==> config.mk <==
export PLATFORM = asap7
export DESIGN_NAME = rdl_wide_reg_ctrl_flat
export DESIGN_NICKNAME = d
export VERILOG_FILES = /design/src/rtl/rdl_wide_reg_ctrl_if.sv /design/src/rtl/rdl_wide_reg_ctrl.sv /design/src/flat_wrapper.sv
export SDC_FILE = /design/constraint.sdc
export NUM_CORES = 1
export LEC_CHECK = 0
export BUFFER_PORTS_ARGS = -buffer_cell BUFx4_ASAP7_75t_R
export CAP_MARGIN = 20
export CORE_UTILIZATION = 25
export CORNER = TC
export DETAILED_ROUTE_END_ITERATION = 8
export GPL_TIMING_DRIVEN = 0
export PLACE_DENSITY_LB_ADDON = 0.08
export SLEW_MARGIN = 40
export SYNTH_ARGS = -nofsm -noshare
export SYNTH_HDL_FRONTEND = slang
export SYNTH_SLANG_ARGS = --single-unit
==> constraint.sdc <==
# times in ps, capacitances in fF
create_clock -name clk -period 276 [get_ports clk]
set_input_delay 55.2 -clock clk [delete_from_list [all_inputs] [get_ports clk]]
set_output_delay 55.2 -clock clk [all_outputs]
set_load 1 [all_outputs]
==> src/rtl/rdl_wide_reg_ctrl_if.sv <==
// rdl_wide_reg_ctrl_if: request/response bus for the wide register controller
interface rdl_wide_reg_ctrl_if #(
    parameter int DW = 32
);
    logic          req_valid;
    logic          req_ready;
    logic          req_write;
    logic [2:0]    req_addr;
    logic [DW-1:0] req_wdata;
    logic          rsp_valid;
    logic [DW-1:0] rsp_rdata;
    logic          rsp_err;
    modport master (
        output req_valid, req_write, req_addr, req_wdata,
        input  req_ready, rsp_valid, rsp_rdata, rsp_err
    );
    modport slave (
        input  req_valid, req_write, req_addr, req_wdata,
        output req_ready, rsp_valid, rsp_rdata, rsp_err
    );
endinterface

==> src/rtl/rdl_wide_reg_ctrl.sv <==
// rdl_wide_reg_ctrl: wide register with atomic multi-word software commit and hw update
module rdl_wide_reg_ctrl #(
    parameter int DW = 32,
    parameter int NW = 2,
    parameter logic [NW*DW-1:0] ResetValue = '0
) (
    input  logic               clk,
    input  logic               rst,
    rdl_wide_reg_ctrl_if.slave bus,
    input  logic               hw_de,
    input  logic [NW*DW-1:0]   hw_d,
    output logic [NW*DW-1:0]   q,
    output logic               commit
);
    typedef enum logic {IDLE, RESP} state_t;
    state_t state, state_nx;
    logic [NW-1:0][DW-1:0] q_r;
    logic [NW-2:0][DW-1:0] shadow;
    logic [NW-2:0]         mask;
    logic [NW-1:1][DW-1:0] snap;
    logic                  accept, addr_ok, last, full, wr, sw_commit, err;
    logic [DW-1:0]         rd;
    assign bus.req_ready = (state == IDLE);
    assign accept    = bus.req_ready && bus.req_valid;
    assign addr_ok   = {1'b0, bus.req_addr} < 4'(NW);
    assign last      = bus.req_addr == 3'(NW-1);
    assign full      = &mask;
    assign wr        = accept && bus.req_write && addr_ok;
    assign sw_commit = wr && last && full;
    assign err       = !addr_ok || (bus.req_write && last && !full);
    assign q         = q_r;
    // word 0 reads live q; upper words read the snapshot taken at the last word-0 read
    always_comb begin
        state_nx = (state == RESP) ? IDLE : (bus.req_valid ? RESP : IDLE);
        rd = (bus.req_addr == 3'd0) ? q_r[0] : '0;
        for (int i = 1; i < NW; i++)
            if (bus.req_addr == 3'(i)) rd = snap[i];
    end
    always_ff @(posedge clk) begin
        if (rst) begin
            state         <= IDLE;
            q_r           <= ResetValue;
            shadow        <= ResetValue[(NW-1)*DW-1:0];
            mask          <= '0;
            snap          <= ResetValue[NW*DW-1:DW];
            bus.rsp_valid <= 1'b0;
            bus.rsp_rdata <= '0;
            bus.rsp_err   <= 1'b0;
            commit        <= 1'b0;
        end else begin
            state         <= state_nx;
            bus.rsp_valid <= accept;
            bus.rsp_err   <= accept && err;
            bus.rsp_rdata <= (accept && !bus.req_write && addr_ok) ? rd : '0;
            commit        <= sw_commit;
            q_r           <= sw_commit ? {bus.req_wdata, shadow} : (hw_de ? hw_d : q_r);
            if (wr && last) mask <= '0;
            for (int i = 0; i < NW-1; i++)
                if (wr && bus.req_addr == 3'(i)) begin
                    shadow[i] <= bus.req_wdata;
                    mask[i]   <= 1'b1;
                end
            if (accept && !bus.req_write && bus.req_addr == 3'd0) snap <= q_r[NW-1:1];
        end
    end
endmodule

==> src/flat_wrapper.sv <==
// flat-port wrapper written by rule: the top's interface ports become plain ports
module rdl_wide_reg_ctrl_flat 
#(
    parameter int DW = 32,
    parameter int NW = 2,
    parameter logic [NW*DW-1:0] ResetValue = '0
)
  (clk, rst, hw_de, hw_d, q, commit, bus_req_valid, bus_req_write, bus_req_addr, bus_req_wdata, bus_req_ready, bus_rsp_valid, bus_rsp_rdata, bus_rsp_err);
  rdl_wide_reg_ctrl_if #(.DW(DW)) bus_i ();
  input  logic clk;
  input  logic rst;
  input  logic hw_de;
  input  logic [NW*DW-1:0] hw_d;
  output logic [NW*DW-1:0] q;
  output logic commit;
  input wire logic [$bits(bus_i.req_valid)-1:0] bus_req_valid;
  input wire logic [$bits(bus_i.req_write)-1:0] bus_req_write;
  input wire logic [$bits(bus_i.req_addr)-1:0] bus_req_addr;
  input wire logic [$bits(bus_i.req_wdata)-1:0] bus_req_wdata;
  output wire logic [$bits(bus_i.req_ready)-1:0] bus_req_ready;
  output wire logic [$bits(bus_i.rsp_valid)-1:0] bus_rsp_valid;
  output wire logic [$bits(bus_i.rsp_rdata)-1:0] bus_rsp_rdata;
  output wire logic [$bits(bus_i.rsp_err)-1:0] bus_rsp_err;
  assign bus_i.req_valid = bus_req_valid;
  assign bus_i.req_write = bus_req_write;
  assign bus_i.req_addr = bus_req_addr;
  assign bus_i.req_wdata = bus_req_wdata;
  assign bus_req_ready = bus_i.req_ready;
  assign bus_rsp_valid = bus_i.rsp_valid;
  assign bus_rsp_rdata = bus_i.rsp_rdata;
  assign bus_rsp_err = bus_i.rsp_err;
  rdl_wide_reg_ctrl #(.DW(DW), .NW(NW), .ResetValue(ResetValue)) u_core (.clk(clk), .rst(rst), .bus(bus_i), .hw_de(hw_de), .hw_d(hw_d), .q(q), .commit(commit));
endmodule
==> results of run 1 <==
[sequential cells by signal, indices dropped and copies added (netlist names)]
register and cells:
u_core.shadow 32, u_core.state 1, u_core.bus.rsp_rdata 32, u_core.bus.rsp_valid 1, u_core.snap 32, u_core.full 1
u_core.q 64, u_core.bus.rsp_err 1, u_core.commit 1
[final cells by class]
| cell class | instances | area [sq um] | share of cell area |
|---|---|---|---|
| Sequential cell | 165 | 48.1 | 0.327 |
| Multi-Input combinational cell | 466 | 52.6 | 0.358 |
| Tap cell | 156 | 4.55 | 0.0309 |
| Clock inverter | 3 | 0.248 | 0.00169 |
| Clock buffer | 27 | 7.57 | 0.0515 |
| Buffer | 93 | 7.49 | 0.0510 |
| Timing Repair Buffer | 201 | 20.5 | 0.140 |
| Inverter | 135 | 5.92 | 0.0403 |
[metrics by stage]
step | cells | hold slack [ps] | worst slack (ps) | area, sq um
2_1_floorplan | 859 | 58.9 | 55.0 | 114
3_3_place_gp | 1216 | 60.5 | 6.63 | 139
3_5_place_dp | 1216 | 60.6 | 8.30 | 139
4_1_cts | 1246 | 10.7 | 24.3 | 147
5_1_grt | 1246 | 8.49 | 16.9 | 147
6_report | 1246 | 14.1 | 24.5 | 147
[power groups by stage]
stage / Sequential (uW) / Combinational (uW) / Clock (uW)
6_report: 757 / 232 / 895
5_1_grt: 757 / 245 / 926
4_1_cts: 758 / 235 / 904
3_5_place_dp: 777 / 234 / 0
3_3_place_gp: 777 / 234 / 0
2_1_floorplan: 773 / 132 / 0
[per-layer routing]
metal,vias to the layer above,share of wire,global-route usage
M1,3483,-,-
M2,4866,0.44,0.206
M3,491,0.42,0.152
M4,150,0.077,0.0323
M5,4,0.057,0.0349
M6,0,0,0
M7,-,0,0
[kinds of logic after synthesis]
family / after synthesis / synth area share
compound gates: 259 / 0.277
flops: 165 / 0.422
simple gates: 207 / 0.184
buf+inv: 228 / 0.118
[final timing paths]
path         cells past startpoint             start                  endpoint
min reg2reg                      1    u_core.snap[9]            u_core.snap[9]
min                              2  bus_req_wdata[1]          u_core.shadow[1]
max                              4      u_core.state  u_core.bus.rsp_rdata[11]
max reg2reg                      4      u_core.state  u_core.bus.rsp_rdata[11]
[worst max-delay path, stage by stage (launching register included)]
cell,delay (ps)
DFFHQNx1,64
AND2x2,43
AND4x1,50
BUFx2,40
OA211x2,34
[placed cells by master, fill, tap and decap left out, drive strengths merged, types with 2 or more instances in the layout]
master  synthesis  final
OA21           33     33
AND4           34     34
OA211          96     96
INV           135    138
AND3            2      2
NAND3           2      2
AND5           32     32
AOI211         64     64
BUF            93    321
NAND2          65     65
AO21           65     65
OR5            32     32
NOR2           33     33
AND2            4      4
DFFHQN        165    165
==> impl_results.md, run 1 <==
- Outcome: completed
- Antenna viol nets, final: 0
- Clock Pin Slew Worst Setup and Hold Paths: 14 ps
- Num ports: 204
- Post-CTS setup buffers: 0
- M2 WL: 1.71 mm
- Most common cell in the netlist: DFFHQNx1
- M3 wire length: 1.63 mm
- Filler Cell Count: 2218
- Routed len/inst: 3.09 um
- Core area: 449 sq um
- First drt pass iteration count: 4
- Number of CTS-inserted buffers: 17
- Critical Setup Path Class: reg2reg
- Largest net degree at the start of global routing: 17
- Clock Power Share: 0.475
- Synthesis-stage register bit count: 165
- Crit. End Element: flip-flop
- Critical Path RT: 341 ps
- Die Y: 23.4 um
- Worst Tran Pin Value: 76.3 ps
- Global-route wire length before repair: 5.46 mm
- Psw: 442 uW
- Max FO, Critical Path: 10
- CTS max path bufs: 2
- Syn Inst Count: 859
- Total power draw: 1880 uW
- Pwr dens: 12800 nW/um^2
- # rows: 78
- Vias in the first global route: 8507
- Vias per cell: 7.22
- CTS Hold Bufs: 0
- Synthesis Warnings: 1
- Share of cells above drive strength 1: 0.426
- Max Cap Viol: 0
- WL final: 3.85 mm
- Overall Global Routing Usage: 0.0859
- Die W: 23.4 um
- Synth cell types: 26
- Routability congestion estimate from global placement: 0.549
- CTS sink cnt: 165
- Period utilization: 0.911
- DP Wirelength: 3.00 mm
- Max Transition Viols Final: 0
- Max rail drop VDD: 4580 uV
- Switching Share: 0.235
- Full die area: 546 sq um
- List of most frequent post-synthesis cells: DFFHQNx1 (165), INVx1 (134), OA211x2 (96)
- Area contributors post-synth: DFFHQNx1 (42%), AOI211x1 (9.8%), OA211x2 (9.8%)
- Unrepaired setup endpoints after global routing: no
- Leakage: 0.140 uW
- Flop pwr share: 0.402
- Initial Utilization: 0.254
- Async SR Flop Fraction: 0
- Final nets: 1183
- Synthesized area: 114 sq um
- Worst-skew pair later-pin latency: 81 ps
- Max transition margin: 0.762
- Largest area contributor in the netlist: DFFHQNx1
- TritonCTS clock tree: done
- Detailed router's first-iteration violation count: 132
- Clock Skew: 6.68 ps
- Worst Path Arrival: 316 ps
- GRT overflow: 0
- Area Growth Syn to Fin: 28.8%
- Setup_tns: 0 ps
- Post-synth top area share: 0.422
- Clk root buf: BUFx8
- Top FF cell, synth: DFFHQNx1
- H-tree lvl count: 4
- N_diodes: 0
- PostCTS Resize Cnt: 0
- Final hold violation count: 0
- Logic pwr share: 0.123
- Syn avg cell area: 0.133 sq um
- Worst min-delay path class: in2reg
- DRC: 0
- Sequential fraction of the synthesis area: 0.422
- Fmax: 3980 MHz
- Input/output buffers: 201
- Worst Setup Start Kind: flip-flop
- Reg-to-reg slack, setup: 24 ps
- Net count after synthesis: 963
- Pint: 1440 uW
- Final design utilization: 0.327
- Setup-failing EPs final: 0
- Wire length on M4: 298 um
- Via count: 8994
- Crit path time final: 252 ps
Note: power is estimated with default switching activity, not from simulation.
==> run 2: changes to the inputs <==
--- a/config.mk
+++ b/config.mk
@@ -5,13 +5,14 @@
 export SDC_FILE = /design/constraint.sdc
 export NUM_CORES = 1
 export LEC_CHECK = 0
-export BUFFER_PORTS_ARGS = -buffer_cell BUFx4_ASAP7_75t_R
+export BUFFER_PORTS_ARGS = -buffer_cell BUFx2_ASAP7_75t_R
 export CAP_MARGIN = 20
 export CORE_UTILIZATION = 25
 export CORNER = TC
 export DETAILED_ROUTE_END_ITERATION = 8
 export GPL_TIMING_DRIVEN = 0
 export PLACE_DENSITY_LB_ADDON = 0.08
+export REMOVE_ABC_BUFFERS = 1
 export SLEW_MARGIN = 40
 export SYNTH_ARGS = -nofsm -noshare
 export SYNTH_HDL_FRONTEND = slang
==> run 2 against run 1 <==
  * Clock power is 8.4% lower
  * Largest cell class unchanged
  * Core utilization is 0.99 points lower
  * Clock skew is 0.22 ps lower
  * Sequential cell count stayed put
  * Fmax is 6.9% lower
  * Via count is 0.27% higher
  * Combinational power is 6% lower
==> impl_results.md, run 2 (synthesized netlist as in run 1, its figures left out) <==
- Crit path cell chain: AND3x4, BUFx3, BUFx3, BUFx12, AO21x1, OA211x2
- CTS max path bufs: 2 (unchanged)
- Clk root buf: BUFx8
- Fmax: 3700 MHz (-6.9%)
- Commonest non-fill, non-tap cell in the layout: BUFx2
- Crit. End Element: flip-flop
- Setup-failing EPs final: 0 (unchanged)
- Filler Cell Count: 2178 (-1.8%)
- Max FFs per register: 64 (unchanged)
- M2 WL: 1.64 mm (-3.8%)
- CP max-delay cell: DFFHQNx2
- Max rail drop VDD: 5020 uV (+9.7%)
- First drt pass iteration count: 5 (+1)
- Detailed router's first-iteration violation count: 143 (+8.3%)
- Max FO, Critical Path: 22 (+12)
- Wire length on M4: 264 um (-11%)
- Full die area: 546 sq um (unchanged)
- Critical Setup Path Class: reg2reg
- Crit path time final: 270 ps (+18.6 ps)
- Vias in the first global route: 8566 (+0.69%)
- Worst Tran Pin Value: 101 ps (+24.4 ps)
- Hold slack final: 8.00 ps (-6.11 ps)
- Final nets: 1145 (-3.2%)
- Number of CTS-inserted buffers: 17 (unchanged)
- Input/output buffers: 203 (+1.0%)
- Die W: 23.4 um (unchanged)
- Period utilization: 0.979 (+0.0674)
- Largest net degree at the start of global routing: 55 (+38)
- Worst min-delay path class: in2reg
- Setup ws final: 5.86 ps (-18.6 ps)
- Final design utilization: 0.317 (-0.00987)
- Clock Skew: 6.47 ps (-0.216 ps)
- Most used cell, CP: BUFx3
- CP peak stage delay: 75 ps (+12 ps)
- Global-route wire length before repair: 5.35 mm (-2.1%)
- CTS sink cnt: 165 (unchanged)
- Routability congestion estimate from global placement: 0.506 (-7.9%)
- Pwr dens: 12600 nW/um^2 (-1.7%)
- WHS Path Cells: 2 (unchanged)
- Initial Utilization: 0.254 (unchanged)
- Worst Setup Start Kind: flip-flop
- Num ports: 204 (unchanged)
- Max Transition Viols Final: 0 (unchanged)
- DP Wirelength: 2.47 mm (-18%)
- Routed len/inst: 3.14 um (+1.5%)
- Final hold violation count: 0 (unchanged)
- TritonCTS clock tree: done
- Die Y: 23.4 um (unchanged)
- Placed cell count: 1161 (-4.5%)
- Worst path top cell family by delay: buffers and inverters
- Max Cap Viol: 0 (unchanged)
- Max transition margin: 0.685 (-0.0763)
- R2r worst-path depth: 6 (+2)
- Via count: 9018 (+0.27%)
- Most frequent cells in the layout: BUFx2 (205), DFFHQNx1 (163), INVx1 (131)
- Antenna viol nets, final: 0 (unchanged)
- # rows: 78 (unchanged)
- Clock Pin Slew Worst Setup and Hold Paths: 13 ps (about the same)
- M3 wire length: 1.75 mm (+7.5%)
- Worst path depth: 6 (+2)
- Share of cells above drive strength 1: 0.411 (-0.0147)
- Overall Global Routing Usage: 0.0844 (-0.00145)
- Worst-skew pair later-pin latency: 82 ps (about the same)
- Unrepaired setup endpoints after global routing: yes
- Critical Path RT: 348 ps (+8 ps)
- Setup_tns: 0 ps (unchanged)
- DRC: 0 (unchanged)
- Leakage: 0.133 uW (-4.6%)
- GRT overflow: 0 (unchanged)
- Core area: 449 sq um (unchanged)
- Max Used Layer: M5
- Place WS: -167 ps (-175 ps)
- Outcome: completed
- Area Growth Syn to Fin: 24.9%
- Vias per cell: 7.47 (+3.5%)
- Buffers & Inverters on Critical Path: 3 (+2)
- Worst Path Arrival: 343 ps (+26 ps)
- WL final: 3.79 mm (-1.7%)
- H-tree lvl count: 4 (unchanged)
- Layout Cells excl Fill: 1207 (-3.1%)
- N_diodes: 0 (unchanged)
==> run 2: path summary, 6_finish.rpt <==
path / slack [ps] / startpoint / to
setup / recovery: 6 / u_core.state / u_core.shadow[16]
hold / removal: 8 / bus_req_wdata[19] / u_core.shadow[19]
setup reg to reg: 6 / u_core.state / u_core.shadow[16]
hold reg to reg: 61 / u_core.snap[4] / u_core.snap[4]
==> run 2: per-layer routing <==
layer	vias up	global-route usage
M4	137	0.0308
M1	3408	-
M2	5006	0.196
M5	0	0.0257
M6	0	0
M7	-	0
M3	467	0.161
==> run 2: timing repair <==
| action | CTS | global route |
|---|---|---|
| hold buffers | 1 | 0 |
| pin swaps | 7 | 0 |
| setup buffers | 14 | 0 |
| gates cloned | 2 | 1 |
| resized for setup | 11 | 2 |
| endpoints found under the hold margin | 1 | 0 |
| endpoints found under the setup margin | 161 | 28 |
==> run 2: power breakdown <==
group	leakage [uW]	internal [uW]	switching, uW
clock network	0.0106	517	304
registers	0.0367	740	16.5
logic	0.0858	103	116
==> run 2: worst register-to-register path, stage delays in order (launching register included) <==
cell and delay (ps):
DFFHQNx2 75, AND3x4 39, BUFx3 23, BUFx3 24, BUFx12 30, AO21x1 35, OA211x2 34
==> run 2: cell type report <==
| type | count | area (sq um) | share of cell area |
|---|---|---|---|
| Multi-Input combinational cell | 468 | 53.3 | 0.374 |
| Sequential cell | 165 | 48.2 | 0.338 |
| Timing Repair Buffer | 254 | 23.5 | 0.165 |
| Clock buffer | 28 | 6.91 | 0.0485 |
| Inverter | 135 | 6.08 | 0.0426 |
| Tap cell | 156 | 4.55 | 0.0319 |
| Clock inverter | 1 | 0.0729 | 0.000511 |
==> run 2: through the flow <==
step	total power, uW	area, sq um
6_report	1800	143
5_1_grt	1850	143
4_1_cts	1810	142
3_5_place_dp	991	133
3_3_place_gp	977	126
2_1_floorplan	867	107
==> run 3: changes to the inputs <==
--- a/config.mk
+++ b/config.mk
@@ -5,9 +5,10 @@
 export SDC_FILE = /design/constraint.sdc
 export NUM_CORES = 1
 export LEC_CHECK = 0
+export ABC_AREA = 1
 export BUFFER_PORTS_ARGS = -buffer_cell BUFx2_ASAP7_75t_R
 export CAP_MARGIN = 20
-export CORE_UTILIZATION = 25
+export CORE_UTILIZATION = 56
 export CORNER = TC
 export DETAILED_ROUTE_END_ITERATION = 8
 export GPL_TIMING_DRIVEN = 0
==> run 3 against run 2 <==
  * First-iteration DRC count down 19%
  * Hold slack worse by 3.3 ps
  * Register-to-register slack got worse by 2 ps
  * Combinational power increased by 15%
  * Sequential cell count did not move
  * Wire length down 27%
  * Die area shrank 45%
==> impl_results.md, run 3 <==
- Outcome: completed
- Detailed router's first-iteration violation count: 116 (-19%)
- Place WS: -107 ps (+59.8 ps)
- Die W: 17.3 um (-26%)
- Max Transition Viols Final: 0 (unchanged)
- Max FO, Critical Path: 6 (-73%)
- DP Wirelength: 2.01 mm (-19%)
- Async SR Flop Fraction: 0 (unchanged)
- Post-synth top area share: 0.366 (-0.0553)
- Input/output buffers: 203 (unchanged)
- Largest net degree at the start of global routing: 47 (-15%)
- Crit path time final: 273 ps (+2.46 ps)
- GRT overflow: 0 (unchanged)
- First drt pass iteration count: 3 (-2)
- Max transition margin: 0.542 (-0.144)
- Clock Pin Slew Worst Setup and Hold Paths: 18 ps (+6 ps)
- Synthesized area: 131 sq um (+15%)
- N_diodes: 0 (unchanged)
- Core area: 231 sq um (-49%)
- WL final: 2.76 mm (-27%)
- Syn Inst Count: 1006 (+17%)
- Most frequent cells in the layout: BUFx2 (234), NAND2x1 (182), INVx1 (166)
- Setup ws final: 3.40 ps (-2.46 ps)
- Placed cell count: 1306 (+12%)
- Worst Setup Start Kind: flip-flop
- Final nets: 1375 (+20%)
- Pint: 1290 uW (-5.2%)
- Synth cell types: 26 (unchanged)
- Clk root buf: BUFx4
- Full die area: 300 sq um (-45%)
- Routability congestion estimate from global placement: 0.519 (+2.6%)
- Worst Tran Pin Value: 147 ps (+46.0 ps)
- Flop pwr share: 0.428 (+0.007)
- Commonest non-fill, non-tap cell in the layout: BUFx2
- Worst Path Arrival: 342 ps (about the same)
- Antenna viol nets, final: 0 (unchanged)
- Syn avg cell area: 0.131 sq um (-1.7%)
- Worst min-delay path class: in2reg
- Setup-failing EPs final: 0 (unchanged)
- CTS sink cnt: 165 (unchanged)
- Area contributors post-synth: DFFHQNx1 (37%), NAND2x1 (12%), AOI21x1 (8.7%)
- Top FF cell, synth: DFFHQNx1
- Largest area contributor in the netlist: DFFHQNx1
- Clock Skew: 5.89 ps (-0.571 ps)
- Max FFs per register: 64 (unchanged)
- Vias in the first global route: 8646 (+0.93%)
- Crit. End Element: flip-flop
- Vias per cell: 6.65 (-11%)
- Critical Path RT: 345 ps (-3 ps)
- Die Y: 17.3 um (-26%)
- Area Growth Syn to Fin: 26.0%
- List of most frequent post-synthesis cells: NAND2x1 (183), INVx1 (167), DFFHQNx1 (165)
- Logic pwr share: 0.145 (+0.023)
- Max Cap Viol: 0 (unchanged)
- Overall Global Routing Usage: 0.112 (+0.0273)
- Worst-skew pair later-pin latency: 85 ps (+3 ps)
- DRC: 0 (unchanged)
- Sequential fraction of the synthesis area: 0.366 (-0.0553)
- Initial Utilization: 0.568 (+0.314)
- CTS max path bufs: 2 (unchanged)
- Max rail drop VDD: 4950 uV (-1.4%)
- Period utilization: 0.988 (+0.00893)
- Num ports: 204 (unchanged)
- Most common cell in the netlist: NAND2x1
- Post-route cell area: 165 sq um (+16%)
- Psw: 448 uW (+2.8%)
- # rows: 56 (-28%)
- Via count: 9282 (+2.9%)
- Final design utilization: 0.716 (+0.399)
- Critical Setup Path Class: reg2reg
- Pwr dens: 10500 nW/um^2 (-17%)
- Layout Cells excl Fill: 1395 (+16%)
- Share of cells above drive strength 1: 0.345 (-0.0665)
- Global-route wire length before repair: 4.31 mm (-20%)
- Clock Power Share: 0.428 (-0.029)
- Final hold violation count: 0 (unchanged)
- Synthesis-stage register bit count: 165 (unchanged)
- Number of CTS-inserted buffers: 17 (unchanged)
- Routed len/inst: 1.98 um (-37%)
- H-tree lvl count: 4 (unchanged)
- Post-DP Area: 152 sq um (+14%)
- Leakage: 0.158 uW (+19%)
- Hold slack final: 4.74 ps (-3.27 ps)
- TritonCTS clock tree: done
- Synthesis Warnings: 1 (unchanged)
- Switching Share: 0.258 (+0.0152)
- Filler Cell Count: 1248 (-43%)
- Fmax: 3670 MHz (-0.90%)
==> run 3: changes by cell type in the layout (fill, tap and decap cells not counted), moves of 64 or more <==
cell     previous run  this run
NAND3x1             0        64
NAND2x1            64       182
OAI21x1             0        64
OA211x2            96         0
AOI21x1             1        98
AO21x1             65         1
==> run 3: area by class of cell <==
type	instances	area, sq um	share of cell area
clock buffer	23	5.53	0.0334
timing repair buffer	324	32.2	0.195
multi-input combinational	595	67.7	0.409
sequential	165	48.1	0.291
clock inverter	8	1.22	0.00740
inverter	168	7.42	0.0449
tap	112	3.27	0.0197
==> run 3: timing repair <==
item                       4_1_cts  5_1_grt
pin swaps                        2        1
resized for setup                6       17
hold buffers                    33        0
setup buffers                    9       17
hold endpoints to repair        36        0
cloned                           0        2
setup endpoints to repair       77       81
==> run 3: cells by family (layout without fill, tap and decap cells) <==
family | after synthesis | in the layout | synth area share
and+or+nand+nor | 335 | 335 | 0.266
AOI/OAI and AO/OA | 260 | 260 | 0.245
buffers and inverters | 246 | 523 | 0.122
DFF | 165 | 165 | 0.366
==> run 3: metrics by stage <==
| stage | setup TNS (ps) | total power [uW] |
|---|---|---|
| finish | 0 | 1740 |
| global route | -2.57 | 1770 |
| CTS | 0 | 1730 |
| detailed placement | -7432 | 999 |
| global placement | -99105 | 988 |
| floorplan | -54090 | 888 |
==> run 3: per-layer routing <==
metal  GRT usage  routed length (um)  vias to the layer above
M5        0.0341                 110                        0
M2         0.257                1060                     4945
M1             -                   -                     3704
M3         0.223                1350                      502
M7             0                   0                        -
M4        0.0324                 246                      131
M6             0                   0                        0
==> run 3: final timing paths <==
kind	start	end	slack [ps]	cells past startpoint
max	u_core.state	u_core.q[30]	3	9
max reg2reg	u_core.state	u_core.q[30]	3	9
min reg2reg	u_core.snap[12]	u_core.snap[12]	58	1
min	rst	u_core.q[2]	5	3
==> run 3: power by group through the flow <==
stage	combinational (uW)	sequential [uW]	clock [uW]
5_1_grt	264	743	766
4_1_cts	243	744	744
2_1_floorplan	122	767	0
3_3_place_gp	221	767	0
3_5_place_dp	232	767	0
6_report	251	743	743
==> run 3: critical path, stage by stage, from the launching register on <==
cell and delay, ps:
DFFHQNx1 61, NAND2x2 31, NOR3x2 21, BUFx6f 25, BUFx6f 22, BUFx6f 25, BUFx6f 24, NAND3x1 16
NAND2x1 14, AOI21x1 13
